===== config.mk =====
export PLATFORM = ihp-sg13g2
export DESIGN_NAME = event_counter
export DESIGN_NICKNAME = d
export VERILOG_FILES = /design/src/rtl/event_counter_pkg.sv /design/src/rtl/event_counter_key_debounce.sv /design/src/rtl/event_counter.sv
export SDC_FILE = /design/constraint.sdc
export NUM_CORES = 1
export LEC_CHECK = 0
export ABC_AREA = 0
export BUFFER_PORTS_ARGS = -buffer_cell sg13g2_buf_2
export CORE_UTILIZATION = 52
export CTS_CLUSTER_DIAMETER = 120
export DETAILED_ROUTE_END_ITERATION = 16
export PLACE_DENSITY = 0.77
export SLEW_MARGIN = 20
export SYNTH_ARGS = -nofsm -noshare
export SYNTH_HDL_FRONTEND = slang
export SYNTH_SLANG_ARGS = --single-unit

===== constraint.sdc =====
create_clock -name clk100_i -period 2.1 [get_ports clk100_i]
set_input_delay 0.105 -clock clk100_i [delete_from_list [all_inputs] [get_ports clk100_i]]
set_output_delay 0.105 -clock clk100_i [all_outputs]
set_load 0.005 [all_outputs]

===== src/rtl/event_counter_pkg.sv =====
// event_counter_pkg: shared types and constants for the event_counter slice.
//   - deb_state_e : key debounce FSM states
//   - SEG_LUT     : active-low seven-segment patterns {g,f,e,d,c,b,a} for 0-F
//   - SEG_BLANK / SEG_ZERO : all-off and "0" patterns
//   - cnt_width() : count width derived from the number of hex digits
//   - seg_decode(): nibble to segment pattern
package event_counter_pkg;

    typedef enum logic [1:0] {
        StReleased,
        StWaitLow,
        StPressed,
        StWaitHigh
    } deb_state_e;

    localparam logic [6:0] SEG_BLANK = 7'b1111111;
    localparam logic [6:0] SEG_ZERO  = 7'b1000000;

    localparam logic [6:0] SEG_LUT [16] = '{
        7'b1000000,  // 0
        7'b1111001,  // 1
        7'b0100100,  // 2
        7'b0110000,  // 3
        7'b0011001,  // 4
        7'b0010010,  // 5
        7'b0000010,  // 6
        7'b1111000,  // 7
        7'b0000000,  // 8
        7'b0010000,  // 9
        7'b0001000,  // A
        7'b0000011,  // b
        7'b1000110,  // C
        7'b0100001,  // d
        7'b0000110,  // E
        7'b0001110   // F
    };

    function automatic int unsigned cnt_width(input int unsigned digits);
        return 4 * digits;
    endfunction

    function automatic logic [6:0] seg_decode(input logic [3:0] nib);
        return SEG_LUT[nib];
    endfunction

endpackage


===== src/rtl/event_counter_key_debounce.sv =====
// key_debounce: turns a synchronised active-low key level into a one-cycle press pulse.
// Build option EVENT_COUNTER_DEBOUNCE_EN:
//   defined   - four-state FSM; an edge is accepted only after the new level has been
//               stable for DEBOUNCE_CYCLES cycles. Resets into StWaitHigh so a key held
//               through reset must be released before it can count.
//   undefined - plain falling-edge detector; every bounce produces a pulse.
// Ports:
//   clk100_i - system clock
//   rst_i    - synchronous active-high reset
//   key_n_i  - synchronised key level, low = pressed
//   press_o  - registered one-cycle press pulse
module key_debounce
    import event_counter_pkg::*;
#(
    parameter int unsigned DEBOUNCE_CYCLES = 16
) (
    input  logic clk100_i,
    input  logic rst_i,
    input  logic key_n_i,
    output logic press_o
);

    if (DEBOUNCE_CYCLES < 2) begin : g_bad_cfg
        $error("key_debounce: DEBOUNCE_CYCLES must be at least 2");
    end

    logic press_q, press_d;

`ifdef EVENT_COUNTER_DEBOUNCE_EN

    localparam int unsigned TimerW = $clog2(DEBOUNCE_CYCLES);
    // Timer counts down to zero, so a load of N-1 gives N cycles in a wait state.
    localparam logic [TimerW-1:0] TimerLoad = TimerW'(DEBOUNCE_CYCLES - 1);

    deb_state_e        state_q, state_d;
    logic [TimerW-1:0] timer_q, timer_d;

    always_comb begin
        state_d = state_q;
        timer_d = timer_q;
        press_d = 1'b0;
        unique case (state_q)
            StReleased: begin
                if (!key_n_i) begin
                    state_d = StWaitLow;
                    timer_d = TimerLoad;
                end
            end
            StWaitLow: begin
                if (key_n_i) begin
                    state_d = StReleased;
                end else if (timer_q == '0) begin
                    state_d = StPressed;
                    press_d = 1'b1;
                end else begin
                    timer_d = timer_q - TimerW'(1);
                end
            end
            StPressed: begin
                if (key_n_i) begin
                    state_d = StWaitHigh;
                    timer_d = TimerLoad;
                end
            end
            StWaitHigh: begin
                if (!key_n_i) begin
                    state_d = StPressed;
                end else if (timer_q == '0) begin
                    state_d = StReleased;
                end else begin
                    timer_d = timer_q - TimerW'(1);
                end
            end
            default: begin
                state_d = StWaitHigh;
                timer_d = TimerLoad;
            end
        endcase
    end

    always_ff @(posedge clk100_i) begin
        if (rst_i) begin
            state_q <= StWaitHigh;
            timer_q <= TimerLoad;
            press_q <= 1'b0;
        end else begin
            state_q <= state_d;
            timer_q <= timer_d;
            press_q <= press_d;
        end
    end

`else

    // Previous level resets high, matching the released synchroniser state.
    logic prev_q;

    always_comb begin
        press_d = prev_q & ~key_n_i;
    end

    always_ff @(posedge clk100_i) begin
        if (rst_i) begin
            prev_q  <= 1'b1;
            press_q <= 1'b0;
        end else begin
            prev_q  <= key_n_i;
            press_q <= press_d;
        end
    end

`endif

    assign press_o = press_q;

endmodule


===== src/rtl/event_counter.sv =====
// event_counter: board-level press counter.
// Counts debounced step-key presses up or down (direction key level), clears on the
// clear key, captures the switch bank onto the LEDs on each counted step and shows the
// count in hex on DIGITS seven-segment displays.
// Build option EVENT_COUNTER_DEBOUNCE_EN enables the debounce FSM in key_debounce;
// without it each synchronised falling edge counts.
// Ports:
//   clk100_i - system clock (only clock)
//   rst_i    - synchronous active-high reset
//   sw_i     - switch bank, captured on a counted step
//   key_i    - active-low asynchronous keys: [2] step, [1] clear, [0] direction (1 = up)
//   ledr_o   - last captured switch value
//   hex_o    - active-low segments, digit i at [7*i+6:7*i], digit 0 = least significant
//   cnt_o    - current count
//   wrap_o   - one-cycle pulse when a step wraps the count
module event_counter
    import event_counter_pkg::*;
#(
    parameter int unsigned SW_W            = 10,
    parameter int unsigned DIGITS          = 3,
    parameter int unsigned DEBOUNCE_CYCLES = 16,
    localparam int unsigned CNT_W          = cnt_width(DIGITS)
) (
    input  logic                  clk100_i,
    input  logic                  rst_i,
    input  logic [SW_W-1:0]       sw_i,
    input  logic [2:0]            key_i,
    output logic [SW_W-1:0]       ledr_o,
    output logic [7*DIGITS-1:0]   hex_o,
    output logic [CNT_W-1:0]      cnt_o,
    output logic                  wrap_o
);

    // Two-stage synchroniser for all keys; resets to the released (high) level.
    logic [2:0] key_meta_q, key_meta_d;
    logic [2:0] key_sync_q, key_sync_d;

    always_comb begin
        key_meta_d = key_i;
        key_sync_d = key_meta_q;
    end

    always_ff @(posedge clk100_i) begin
        if (rst_i) begin
            key_meta_q <= 3'b111;
            key_sync_q <= 3'b111;
        end else begin
            key_meta_q <= key_meta_d;
            key_sync_q <= key_sync_d;
        end
    end

    logic step_press, clr_press;

    key_debounce #(
        .DEBOUNCE_CYCLES (DEBOUNCE_CYCLES)
    ) u_step_debounce (
        .clk100_i (clk100_i),
        .rst_i    (rst_i),
        .key_n_i  (key_sync_q[2]),
        .press_o  (step_press)
    );

    key_debounce #(
        .DEBOUNCE_CYCLES (DEBOUNCE_CYCLES)
    ) u_clr_debounce (
        .clk100_i (clk100_i),
        .rst_i    (rst_i),
        .key_n_i  (key_sync_q[1]),
        .press_o  (clr_press)
    );

    // Direction is a plain level, read on the cycle the step pulse arrives.
    logic dir_up;
    assign dir_up = key_sync_q[0];

    logic [CNT_W-1:0] cnt_q, cnt_d;
    logic [SW_W-1:0]  ledr_q, ledr_d;
    logic             wrap_q, wrap_d;

    always_comb begin
        cnt_d  = cnt_q;
        ledr_d = ledr_q;
        wrap_d = 1'b0;
        if (clr_press) begin
            // Clear has priority over a simultaneous step: no capture, no wrap.
            cnt_d = '0;
        end else if (step_press) begin
            ledr_d = sw_i;
            if (dir_up) begin
                cnt_d  = cnt_q + CNT_W'(1);
                wrap_d = &cnt_q;
            end else begin
                cnt_d  = cnt_q - CNT_W'(1);
                wrap_d = ~|cnt_q;
            end
        end
    end

    always_ff @(posedge clk100_i) begin
        if (rst_i) begin
            cnt_q  <= '0;
            ledr_q <= '0;
            wrap_q <= 1'b0;
        end else begin
            cnt_q  <= cnt_d;
            ledr_q <= ledr_d;
            wrap_q <= wrap_d;
        end
    end

    // Registered hex display, one cycle behind the count.
    logic [7*DIGITS-1:0] hex_q, hex_d;

    for (genvar g = 0; g < DIGITS; g++) begin : g_hex
        assign hex_d[7*g +: 7] = seg_decode(cnt_q[4*g +: 4]);
    end

    always_ff @(posedge clk100_i) begin
        if (rst_i) begin
            hex_q <= {DIGITS{SEG_ZERO}};
        end else begin
            hex_q <= hex_d;
        end
    end

    assign cnt_o  = cnt_q;
    assign ledr_o = ledr_q;
    assign wrap_o = wrap_q;
    assign hex_o  = hex_q;

endmodule


==> results.txt, run 1 <==
----------------------------------------------------
[Run status]
  Result of the run ... finished clean

[Synthesis]
  Fraction of the yosys area taken by sequential cells ... 52.4%
  Number of instances in the synthesized netlist ... 310
  Total number of yosys warnings ... 1
  Per-instance average area after synthesis ... roughly 16 µm²
  Most area-consuming cells after synthesis ... sg13g2_dfrbpq_1 52%, sg13g2_a21oi_1 5.0%, sg13g2_nor2_1 4.9%
  Dominant cell type by area after synthesis ... sg13g2_dfrbpq_1
  Syn Std Cell Area ... 0.00505 mm²
  Yosys cell types ... 27
  Flop and latch count out of synthesis ... between 50 and 60
  Synth top area share ... between 50% and 60%

[Clocking]
  Number of setup buffers added after CTS ... 0
  Clock Sink Count ... 54
  CTS buffer count ... 9
  Clock tree from TritonCTS ... built
  Clock Pin Slew Worst Setup and Hold Paths ... 0.05 ns
  Gates resized, CTS repair ... 0
  Clock Root Buffer ... sg13g2_buf_4
  Buffer levels on the longest clock path ... 2
  Total of hold buffers inserted after clock tree synthesis ... 0
  CTS HTree Levels ... 3
  Clock insertion delay at the later pin of the skew report ... 0.24 ns

[Routing]
  DRC Markers ... 0
  Routed wire length per instance ... 19.7 µm
  Average vias per placed instance ... between 5 and 6
  Count of routing violations after the opening detailed-route iteration ... 132
  Detailed-routing wirelength on Metal2 ... 5090 µm
  Via count ... 2346
  Metal3 WL ... 3400 µm
  Total routed wirelength ... 8620 µm
  Metal4 wire length ... about 120 µm
  First-pass iteration count of the detailed router ... 4
  Remaining antenna violation count after routing ... 0

[Finish]
  Nets@finish ... about 450
  Number of inserted filler cells in the final layout ... 503
  Area of all placed cells without fillers ... 0.00612 mm²
  Most common library cell in the layout ignoring fill and taps ... sg13g2_buf_2
  Area delta synth->final ... 21.2%
  Count of antenna diodes in the layout ... 0
  Fraction of final layout cells sized beyond drive strength 1 ... 16.0%
  Most frequent cells in the layout ... 58 x sg13g2_buf_2, 54 x sg13g2_dfrbpq_1, 54 x sg13g2_tiehi

[GRT]
  Largest net degree at the start of global routing ... 9
  Overflow left after global routing ... 0
  Tot GR Track Use ... 6.89%
  Initial antenna violation count ... 0
  First-pass GRT wire length ... roughly 14000 µm
  Via count of the first global-routing pass ... 2298

[Worst setup path]
  Kind of end point of the critical path ... register
  CP bufs+invs ... 1
  Kind of start point of the critical path ... register
  Data required time of the worst path ... 2.22 ns
  Type of the setup path with the least slack ... reg -> reg
  Cell Chain, Critical Path ... buf_1 > nor3_2 > nand4_1 > o21ai_1 > mux2_1
  Critical path's largest stage delay ... approximately 0.22 ns
  Worst-path cell with the longest stage delay ... sg13g2_nor3_2
  Max FO, Critical Path ... 8
  Data arrival time at the worst-slack endpoint ... roughly 1.3 ns
  Cell family with most CP delay ... simple AND/OR/NAND/NOR gates

[STA]
  Minimum clock period ... about 1.2 ns
  Accumulated negative setup slack ... 0 ns
  Slew of the pin with the lowest slew margin ... 0.211 ns
  Worst-case headroom to the max-slew limit ... 91.6%
  Total count of hold-check failures in the final report ... 0
  Number of max-fanout violations in the final report ... 0
  Share of the cycle needed by the critical path after routing ... 57.5%
  Worst clock skew ... between 0.006 and 0.007 ns
  Setup repair after global routing missed its margin ... no
  Final setup viols ... 0
  Maximum clock rate ... between 0.8 and 0.9 GHz
  Number of slew-limit violations in the final report ... 0

[Floorplanning]
  Num ports ... 59
  Height of the die ... 134 µm
  Total number of tap cells ... 0
  DIE WIDTH ... approximately 130 µm
  Initial cell density of the core ... 54.6%
  Number of rows in the core area ... 25
  Area of the core ... 0.00925 mm²
  DIE AREA ... 0.0178 mm²

[Pwr]
  Static leakage power ... between 200 and 250 nW
  Worst-case vdd ir drop ... ~3.3 mV
  PwrDens ... 300 mW/mm²

[Placed design]
  Area post-placement ... 0.00598 mm²
  Detailed placement HPWL ... 6750 µm
  Gp weighted congestion ... 0.474
  IO buf count ... 58

[Flow run]
  # Max-Cap Violations ... 0

[Hold path]
  Min-Delay Path Class ... in -> reg

----------------------------------------------------
==> through the flow <==
step                hold WS, ns  std cells  worst slack [ns]  power, mW  util, %
finish                   0.0326        437             0.892       1.84     66.2
floorplan                 0.210        363              1.06       1.45        -
CTS                      0.0214        437             0.888       1.85     66.2
global placement          0.245        426             0.950       1.48     64.6
global route             0.0124        437             0.755       1.90     66.2
detailed placement        0.247        426             0.904       1.48     64.6
==> final cells by class <==
class / count / area, µm² / share of cell area [%]
clock buffers: 9 / 131 / 2.13
inverters: 13 / 70.8 / 1.16
tie cells: 54 / 392 / 6.40
flip-flops and latches: 54 / 2650 / 43.2
clock inverters: 2 / 10.9 / 0.178
multi-input cells: 217 / 2130 / 34.8
repair buffers: 88 / 744 / 12.2
==> cell usage after synthesis <==
cell	number
sg13g2_or2_1	10
sg13g2_and3_1	6
sg13g2_nand2_1	30
sg13g2_mux2_1	9
sg13g2_a22oi_1	8
sg13g2_xor2_1	5
sg13g2_buf_1	24
sg13g2_nand3_1	8
sg13g2_dfrbpq_1	54
sg13g2_xnor2_1	4
sg13g2_o21ai_1	22
sg13g2_nand4_1	10
sg13g2_tiehi	1
sg13g2_nand3b_1	4
sg13g2_a21o_1	3
sg13g2_or4_1	1
sg13g2_a221oi_1	4
sg13g2_nor3_2	3
sg13g2_and2_1	7
sg13g2_and4_1	3
sg13g2_a21oi_1	28
sg13g2_nor3_1	5
sg13g2_nor2b_1	7
sg13g2_nand2b_1	6
sg13g2_inv_1	13
sg13g2_nor2_1	34
sg13g2_buf_8	1
==> cell families (layout without fill, tap and decap cells) <==
family	count (synthesis)	after routing	synth area share, %
flip-flops	54	54	52.4
buffers and inverters	38	112	5.32
multiplexers	9	9	3.23
AO/OA/AOI/OAI	65	65	12.6
other	1	54	0.144
XOR/XNOR	9	9	2.59
AND/OR/NAND/NOR	134	134	23.7
==> path summary, 6_finish.rpt <==
kind / from / end / slack [ns] / cells past startpoint
max reg2reg: cnt_o[0]$_SDFFE_PP0P_ / cnt_o[7]$_SDFFE_PP0P_ / 0.89 / 5
min: rst_i / ledr_o[1]$_SDFFE_PP0P_ / 0.03 / 2
min reg2reg: u_clr_debounce.prev_q$_SDFF_PP1_ / u_clr_debounce.press_o$_SDFF_PP0_ / 0.26 / 2
max: cnt_o[0]$_SDFFE_PP0P_ / cnt_o[7]$_SDFFE_PP0P_ / 0.89 / 5
==> flip-flops by register name, indices dropped and copies added, names as in the netlist <==
| name | count |
|---|---|
| key_sync_q | 3 |
| u_step_debounce.press_o | 1 |
| hex_o | 21 |
| u_step_debounce.prev_q | 1 |
| cnt_o | 12 |
| key_meta_q | 3 |
| ledr_o | 10 |
| wrap_o | 1 |
| u_clr_debounce.press_o | 1 |
| u_clr_debounce.prev_q | 1 |
==> power breakdown <==
group | switching [mW] | internal, mW
combinational | 0.0459 | 0.0295
clock | 0.213 | 0.161
sequential | 0.00498 | 1.38
total | 0.263 | 1.57
==> worst register-to-register path, stage by stage, from the launching register on <==
cell             delay, ns
sg13g2_dfrbpq_1       0.19
sg13g2_buf_1          0.14
sg13g2_nor3_2         0.22
sg13g2_nand4_1        0.22
sg13g2_o21ai_1        0.15
sg13g2_mux2_1         0.18
==> routing by layer <==
metal	share of wire, %	track usage [%]	up-vias
Metal4	1.4	0	2
Metal1	-	-	1298
Metal2	59	19.4	1017
Metal3	39	9.38	29
Metal5	0.058	0	-
Note: power is estimated with default switching activity, not from simulation.
==> run 2, diff against run 1 <==
ABC_AREA = 1   (was 0)
clock period = 1.2 ns   (was 2.1 ns; I/O delays follow)
==> results.txt, run 2 <==
----------------------------------------------------
[Finish]
  Nets@finish ... 507 (was 452)
  Fraction of final layout cells sized beyond drive strength 1 ... 18.7% (was 16.0%)
  Most frequent cells in the layout ... 63 x sg13g2_buf_2, 58 x sg13g2_buf_1, 54 x sg13g2_tiehi (was 58 x sg13g2_buf_2, 54 x sg13g2_dfrbpq_1, 54 x sg13g2_tiehi)
  Post-layout utilization of the core ... 71.8% (was 66.2%)
  Count of antenna diodes in the layout ... 0 (unchanged)
  Area delta synth->final ... 33.0% (was 21.2%)
  Number of inserted filler cells in the final layout ... 458 (was 503)
  Most common library cell in the layout ignoring fill and taps ... sg13g2_buf_2 (unchanged)
  Max FFs per register ... 21 (unchanged)

[Floorplanning]
  Total number of tap cells ... 0 (unchanged)
  DIE WIDTH ... 133 µm (was 134 µm)
  Height of the die ... 133 µm (was 134 µm)
  Area of the core ... 0.00921 mm² (was 0.00925 mm²)
  Number of rows in the core area ... 25 (unchanged)
  Num ports ... 59 (unchanged)
  DIE AREA ... 0.0176 mm² (was 0.0178 mm²)
  Initial cell density of the core ... 54.0% (was 54.6%)

[GRT]
  Overflow left after global routing ... 0 (unchanged)
  Initial antenna violation count ... 0 (unchanged)
  First-pass GRT wire length ... 15000 µm (was 14000 µm)
  Largest net degree at the start of global routing ... 9 (unchanged)
  Via count of the first global-routing pass ... 2473 (was 2298)
  Tot GR Track Use ... 7.47% (was 6.89%)

[Clocking]
  Clock Sink Count ... 54 (unchanged)
  CTS HTree Levels ... 3 (unchanged)
  Clock tree from TritonCTS ... built (unchanged)
  Buffer levels on the longest clock path ... 2 (unchanged)
  CTS buffer count ... 9 (unchanged)
  Clock Root Buffer ... sg13g2_buf_4 (unchanged)
  Clock Pin Slew Worst Setup and Hold Paths ... 0.05 ns (about the same)
  Clock insertion delay at the later pin of the skew report ... 0.24 ns (about the same)

[Worst setup path]
  Max FO, Critical Path ... 5 (was 8)
  Cell family with most CP delay ... simple AND/OR/NAND/NOR gates (unchanged)
  Kind of end point of the critical path ... register (unchanged)
  Cell Chain, Critical Path ... nor2_2 > nor2_2 > nor2b_2 > nand2_2 > nand2_2 > nand4_1 > nand2_1 > nand3_1 > nand2_2 > buf_1 > buf_2 > xnor2_1 > a21oi_1 (was buf_1 > nor3_2 > nand4_1 > o21ai_1 > mux2_1)
  Critical path's largest stage delay ... 0.26 ns (was 0.22 ns)
  Data arrival time at the worst-slack endpoint ... 1.48 ns (was 1.33 ns)
  Data required time of the worst path ... 1.32 ns (was 2.22 ns)
  Cell mode on critical path ... sg13g2_nand2_2
  Type of the setup path with the least slack ... reg -> reg (unchanged)
  Worst-path cell with the longest stage delay ... sg13g2_dfrbpq_2 (was sg13g2_nor3_2)
  Kind of start point of the critical path ... register (unchanged)
  CP bufs+invs ... 2 (was 1)

[STA]
  Total count of hold-check failures in the final report ... 0 (unchanged)
  Setup WS post-layout ... -0.150 ns (was 0.892 ns)
  Maximum clock rate ... 0.740 GHz (was 0.828 GHz)
  Minimum clock period ... 1.35 ns (was 1.21 ns)
  Worst clock skew ... 0.00874 ns (was 0.00694 ns)
  Final setup viols ... 4 (was 0)
  Number of slew-limit violations in the final report ... 0 (unchanged)
  Share of the cycle needed by the critical path after routing ... 113% (was 57.5%)
  Setup repair after global routing missed its margin ... yes (was no)
  Number of max-fanout violations in the final report ... 0 (unchanged)
  WHS ... 0.264 ns (was 0.0326 ns)
  Slew of the pin with the lowest slew margin ... 0.302 ns (was 0.211 ns)
  Worst-case headroom to the max-slew limit ... 88.0% (was 91.6%)

[Synthesis]
  Syn Std Cell Area ... 0.00497 mm² (was 0.00505 mm²)
  Flop and latch count out of synthesis ... 54 (unchanged)
  Yosys cell types ... 30 (was 27)
  Number of instances in the synthesized netlist ... 313 (was 310)
  Dominant cell type by area after synthesis ... sg13g2_dfrbpq_1 (unchanged)
  Most area-consuming cells after synthesis ... sg13g2_dfrbpq_1 53%, sg13g2_a21oi_1 7.5%, sg13g2_o21ai_1 6.0% (was sg13g2_dfrbpq_1 52%, sg13g2_a21oi_1 5.0%, sg13g2_nor2_1 4.9%)
  Synth top area share ... 53.2% (was 52.4%)
  Ranking of synthesized cells by instance count ... 54 x sg13g2_dfrbpq_1, 41 x sg13g2_a21oi_1, 33 x sg13g2_nor2_1, 33 x sg13g2_o21ai_1, 30 x sg13g2_inv_1 (was 54 x sg13g2_dfrbpq_1, 34 x sg13g2_nor2_1, 30 x sg13g2_nand2_1)
  Most instantiated library cell after synthesis ... sg13g2_dfrbpq_1 (unchanged)
  Per-instance average area after synthesis ... 15.9 µm² (was 16.3 µm²)
  Dominant synthesized flop cell ... sg13g2_dfrbpq_1 (unchanged)
  Total number of yosys warnings ... 1 (unchanged)
  Fraction of the yosys area taken by sequential cells ... 53.2% (was 52.4%)

[Placed design]
  Gp weighted congestion ... 0.455 (was 0.474)
  IO buf count ... 58 (unchanged)
  Detailed placement HPWL ... 7030 µm (was 6750 µm)

[Routing]
  Via count ... 2477 (was 2346)
  Average vias per placed instance ... 4.98 (was 5.37)
  Count of routing violations after the opening detailed-route iteration ... 125 (was 132)
  Routed wire length per instance ... 19.0 µm (was 19.7 µm)
  Total routed wirelength ... 9430 µm (was 8620 µm)
  First-pass iteration count of the detailed router ... 4 (unchanged)
  DRC Markers ... 0 (unchanged)
  Remaining antenna violation count after routing ... 0 (unchanged)

[Run status]
  Result of the run ... finished, violations left (was finished clean)
  Violations in the final reports ... setup timing

[Pwr]
  Clock network fraction of design power ... 20.5% (was 20.3%)
  Static leakage power ... 197 nW (was 218 nW)
  Worst-case vdd ir drop ... 4.26 mV (was 3.31 mV)
  Sw power ... 564 µW (was 263 µW)
  PwrDens ... 528 mW/mm² (was 300 mW/mm²)
  Seq pwr share ... 71.1% (was 75.5%)
  Switching fraction of total power ... 16.2% (was 14.3%)
  Cell Int Power ... 2.93 mW (was 1.57 mW)
  Proportion of power drawn by combinational gates ... 8.4% (was 4.1%)

[Flow run]
  # Max-Cap Violations ... 0 (unchanged)

[Hold path]
  Min-Delay Path Class ... reg -> reg (was in -> reg)

----------------------------------------------------
[run 2: changes by cell type in the layout (fill, tap and decap cells not counted), sizes merged, moves of 8 or more]
cell / delta
a22oi: -8
or2: -10
buf: +35
xnor2: +10
a21oi: +15
dlygate4sd3: +14
mux2: -9
inv: +20
o21ai: +11
[run 2: kinds of logic after synthesis]
logic type	after synthesis	share of synthesized area [%]
AND/OR/NAND/NOR	110	18.8
AO/OA/AOI/OAI	80	15.2
flip-flops	54	53.2
buffers and inverters	50	7.37
XOR/XNOR	18	5.26
other	1	0.146
[run 2: cell type report]
type	count	area, µm²	area share (%)
Multi-Input combinational cell	208	1960	29.7
Timing Repair Buffer	132	1230	18.6
Tie cell	54	392	5.93
Clock inverter	2	10.9	0.165
Sequential cell	54	2650	40.1
Clock buffer	14	167	2.53
Inverter	33	198	2.99
[run 2: power groups by stage]
| stage | Combinational (mW) | Clock [mW] | Sequential [mW] |
|---|---|---|---|
| floorplan | 0.157 | 0 | 2.51 |
| CTS | 0.282 | 0.748 | 2.48 |
| global placement | 0.246 | 0 | 2.51 |
| finish | 0.294 | 0.715 | 2.48 |
| global route | 0.329 | 0.815 | 2.48 |
| detailed placement | 0.252 | 0 | 2.51 |
[run 2: repair_timing]
item,in CTS,in global routing
resized for setup,3,6
hold buffers,14,0
setup buffers,3,10
endpoints found under the hold margin,16,0
pin swaps,1,5
endpoints found under the setup margin,4,6
[run 2: metal layers]
metal	up-vias	GRT usage, %	routed length (µm)
Metal2	1029	20.5	5410
Metal4	2	0	312
Metal3	58	10.6	3700
Metal1	1388	-	-
Metal5	-	0	12
[run 2: worst paths after layout]
path,slack (ns),start,cells past startpoint,endpoint
worst max-delay path,-0.15,key_sync_q[0]$_SDFF_PP1_,13,cnt_o[9]$_SDFFE_PP0P_
worst min-delay path,0.26,u_clr_debounce.prev_q$_SDFF_PP1_,1,u_clr_debounce.press_o$_SDFF_PP0_
worst max register to register,-0.15,key_sync_q[0]$_SDFF_PP1_,13,cnt_o[9]$_SDFFE_PP0P_
worst min register to register,0.26,u_clr_debounce.prev_q$_SDFF_PP1_,1,u_clr_debounce.press_o$_SDFF_PP0_
[run 2: metrics by stage]
step	total power, mW	instance area, µm²	std cells	setup WS (ns)	setup TNS (ns)
global placement	2.76	6080	456	-0.0562	-0.106
CTS	3.51	6530	489	-0.0917	-0.188
floorplan	2.67	5360	366	-0.0476	-0.0476
finish	3.49	6610	497	-0.150	-0.394
global route	3.62	6610	497	-0.332	-1.07
detailed placement	2.77	6080	456	-0.119	-0.290
==> run 3, diff against run 2 <==
CORE_UTILIZATION = 50   (was 52)
PLACE_DENSITY = 0.75   (was 0.77)
==> results.txt, run 3 (synthesized netlist as in run 2, its figures left out) <==
----------------------------------------------------
[Run status]
  Result of the run ... finished, violations left (unchanged)
  Violations in the final reports ... setup timing (unchanged)

[STA]
  Slew of the pin with the lowest slew margin ... 0.240 ns (was 0.302 ns)
  Setup repair after global routing missed its margin ... yes (unchanged)
  Number of max-fanout violations in the final report ... 0 (unchanged)
  Setup WS post-layout ... -0.173 ns (was -0.150 ns)
  Accumulated negative setup slack ... -0.501 ns (was -0.394 ns)
  Worst-case headroom to the max-slew limit ... 90.4% (was 88.0%)
  Share of the cycle needed by the critical path after routing ... 114% (was 113%)
  Maximum clock rate ... 0.728 GHz (was 0.740 GHz)
  Worst clock skew ... 0.00580 ns (was 0.00874 ns)
  Total count of hold-check failures in the final report ... 0 (unchanged)
  Final setup viols ... 5 (was 4)
  Number of slew-limit violations in the final report ... 0 (unchanged)
  Minimum clock period ... 1.37 ns (was 1.35 ns)

[Pwr]
  Switching fraction of total power ... 16.2% (about the same)
  Worst-case vdd ir drop ... 7.38 mV (was 4.26 mV)
  Static leakage power ... 227 nW (was 197 nW)
  Sw power ... 566 µW (was 564 µW)
  Proportion of power drawn by combinational gates ... 8.7% (was 8.4%)
  Cell Int Power ... 2.93 mW (about the same)
  PwrDens ... 522 mW/mm² (was 528 mW/mm²)
  Seq pwr share ... 71.0% (was 71.1%)
  Clock network fraction of design power ... 20.4% (was 20.5%)

[Floorplanning]
  Number of rows in the core area ... 26 (was 25)
  Initial cell density of the core ... 50.9% (was 54.0%)
  Height of the die ... 135 µm (was 133 µm)
  Total number of tap cells ... 0 (unchanged)
  DIE WIDTH ... 135 µm (was 133 µm)
  Area of the core ... 0.00977 mm² (was 0.00921 mm²)
  Num ports ... 59 (unchanged)
  DIE AREA ... 0.0181 mm² (was 0.0176 mm²)

[Worst setup path]
  Cell family with most CP delay ... simple AND/OR/NAND/NOR gates (unchanged)
  Max FO, Critical Path ... 5 (unchanged)
  Cell Chain, Critical Path ... buf_2 > nor2_2 > a21oi_2 > nor2b_2 > nand2_2 > nand2_2 > nand4_1 > nand2_1 > nand3_1 > nand2_2 > nand3_1 > nand2_1 > nand2_2 > nand2_2 > a21oi_2 (was nor2_2 > nor2_2 > nor2b_2 > nand2_2 > nand2_2 > nand4_1 > nand2_1 > nand3_1 > nand2_2 > buf_1 > buf_2 > xnor2_1 > a21oi_1)
  Kind of end point of the critical path ... register (unchanged)
  Worst-path cell with the longest stage delay ... sg13g2_dfrbpq_2 (unchanged)
  Type of the setup path with the least slack ... reg -> reg (unchanged)
  Data required time of the worst path ... 1.32 ns (about the same)
  Minimum setup slack among reg-to-reg paths ... -0.17 ns (was -0.15 ns)
  Cell mode on critical path ... sg13g2_nand2_2 (unchanged)
  CP bufs+invs ... 1 (was 2)
  Kind of start point of the critical path ... register (unchanged)
  Data arrival time at the worst-slack endpoint ... 1.49 ns (was 1.48 ns)
  Critical path's largest stage delay ... 0.24 ns (was 0.26 ns)

[Clocking]
  Clock Root Buffer ... sg13g2_buf_4 (unchanged)
  Clock Pin Slew Worst Setup and Hold Paths ... 0.05 ns (about the same)
  Buffer levels on the longest clock path ... 2 (unchanged)
  CTS buffer count ... 9 (unchanged)
  CTS HTree Levels ... 3 (unchanged)
  Clock Sink Count ... 54 (unchanged)
  Clock insertion delay at the later pin of the skew report ... 0.24 ns (about the same)
  Clock tree from TritonCTS ... built (unchanged)

[Finish]
  Most common library cell in the layout ignoring fill and taps ... sg13g2_buf_2 (unchanged)
  Area of all placed cells without fillers ... 0.00669 mm² (was 0.00661 mm²)
  Final std cells w/o fill ... 504 (was 497)
  Number of inserted filler cells in the final layout ... 506 (was 458)
  Max FFs per register ... 21 (unchanged)
  Nets@finish ... 514 (was 507)
  Count of antenna diodes in the layout ... 0 (unchanged)
  Fraction of final layout cells sized beyond drive strength 1 ... 20.2% (was 18.7%)
  Post-layout utilization of the core ... 68.5% (was 71.8%)
  Area delta synth->final ... 34.6% (was 33.0%)
  Most frequent cells in the layout ... 66 x sg13g2_buf_2, 61 x sg13g2_buf_1, 54 x sg13g2_tiehi (was 63 x sg13g2_buf_2, 58 x sg13g2_buf_1, 54 x sg13g2_tiehi)

[Routing]
  First-pass iteration count of the detailed router ... 4 (unchanged)
  DRC Markers ... 0 (unchanged)
  Average vias per placed instance ... 5.15 (was 4.98)
  Total routed wirelength ... 9780 µm (was 9430 µm)
  Count of routing violations after the opening detailed-route iteration ... 164 (was 125)
  Metal4 wire length ... 582 µm (was 312 µm)
  Routed wire length per instance ... 19.4 µm (was 19.0 µm)
  Detailed-routing wirelength on Metal2 ... 5630 µm (was 5410 µm)
  Remaining antenna violation count after routing ... 0 (unchanged)
  Via count ... 2594 (was 2477)
  Metal3 WL ... 3560 µm (was 3700 µm)

[GRT]
  Tot GR Track Use ... 7.44% (was 7.47%)
  Initial antenna violation count ... 0 (unchanged)
  First-pass GRT wire length ... 15200 µm (was 15000 µm)
  Via count of the first global-routing pass ... 2480 (was 2473)
  Overflow left after global routing ... 0 (unchanged)
  Largest net degree at the start of global routing ... 9 (unchanged)

[Placed design]
  IO buf count ... 58 (unchanged)
  Detailed placement HPWL ... 7230 µm (was 7030 µm)
  Gp weighted congestion ... 0.518 (was 0.455)
  Area post-placement ... 0.00612 mm² (was 0.00608 mm²)
  Instance count after placement with tap cells included ... 461 (was 456)

[Hold path]
  Min-Delay Path Class ... reg -> reg (unchanged)

[Flow run]
  # Max-Cap Violations ... 0 (unchanged)

----------------------------------------------------
run 3: cell type report:
type	instances	area [µm²]	share of cell area, %
Clock inverter	2	10.9	0.163
Tie cell	54	392	5.86
Inverter	33	198	2.96
Clock buffer	14	167	2.49
Sequential cell	54	2650	39.6
Timing Repair Buffer	139	1300	19.4
Multi-Input combinational cell	208	1980	29.6
run 3: power groups by stage:
stage	combinational [mW]	sequential, mW	clock (mW)
after floorplan	0.157	2.51	0
after global placement	0.248	2.51	0
after detailed placement	0.255	2.51	0
after CTS	0.293	2.48	0.748
after global routing	0.337	2.48	0.815
final	0.303	2.48	0.712
run 3: what timing repair did:
item                                    in CTS  in global routing
pin swaps                                    5                  3
hold buffers                                14                  0
endpoints found under the hold margin       14                  0
endpoints found under the setup margin       4                  7
setup buffers                               11                  5
gates resized for setup                     12                  7
run 3: per-layer routing:
layer	share of wire, %	vias to the layer above	GRT usage [%]
Metal5	0	-	0
Metal4	6.0	0	0
Metal3	36	92	10.1
Metal2	58	1102	20.9
Metal1	-	1400	-
run 3: metrics by stage:
stage | total power [mW] | worst slack [ns] | hold slack (ns)
2_1_floorplan | 2.67 | -0.0476 | 0.157
6_report | 3.50 | -0.173 | 0.261
3_5_place_dp | 2.77 | -0.113 | 0.225
3_3_place_gp | 2.76 | -0.0589 | 0.222
5_1_grt | 3.63 | -0.321 | 0.276
4_1_cts | 3.52 | -0.0991 | 0.268
run 3: worst paths after layout:
path                                                  startpoint                                 to  cells past startpoint
worst max-delay path                    key_sync_q[0]$_SDFF_PP1_             cnt_o[11]$_SDFFE_PP0P_                     15
worst min-delay path            u_clr_debounce.prev_q$_SDFF_PP1_  u_clr_debounce.press_o$_SDFF_PP0_                      1
worst max register to register          key_sync_q[0]$_SDFF_PP1_             cnt_o[11]$_SDFFE_PP0P_                     15
worst min register to register  u_clr_debounce.prev_q$_SDFF_PP1_  u_clr_debounce.press_o$_SDFF_PP0_                      1
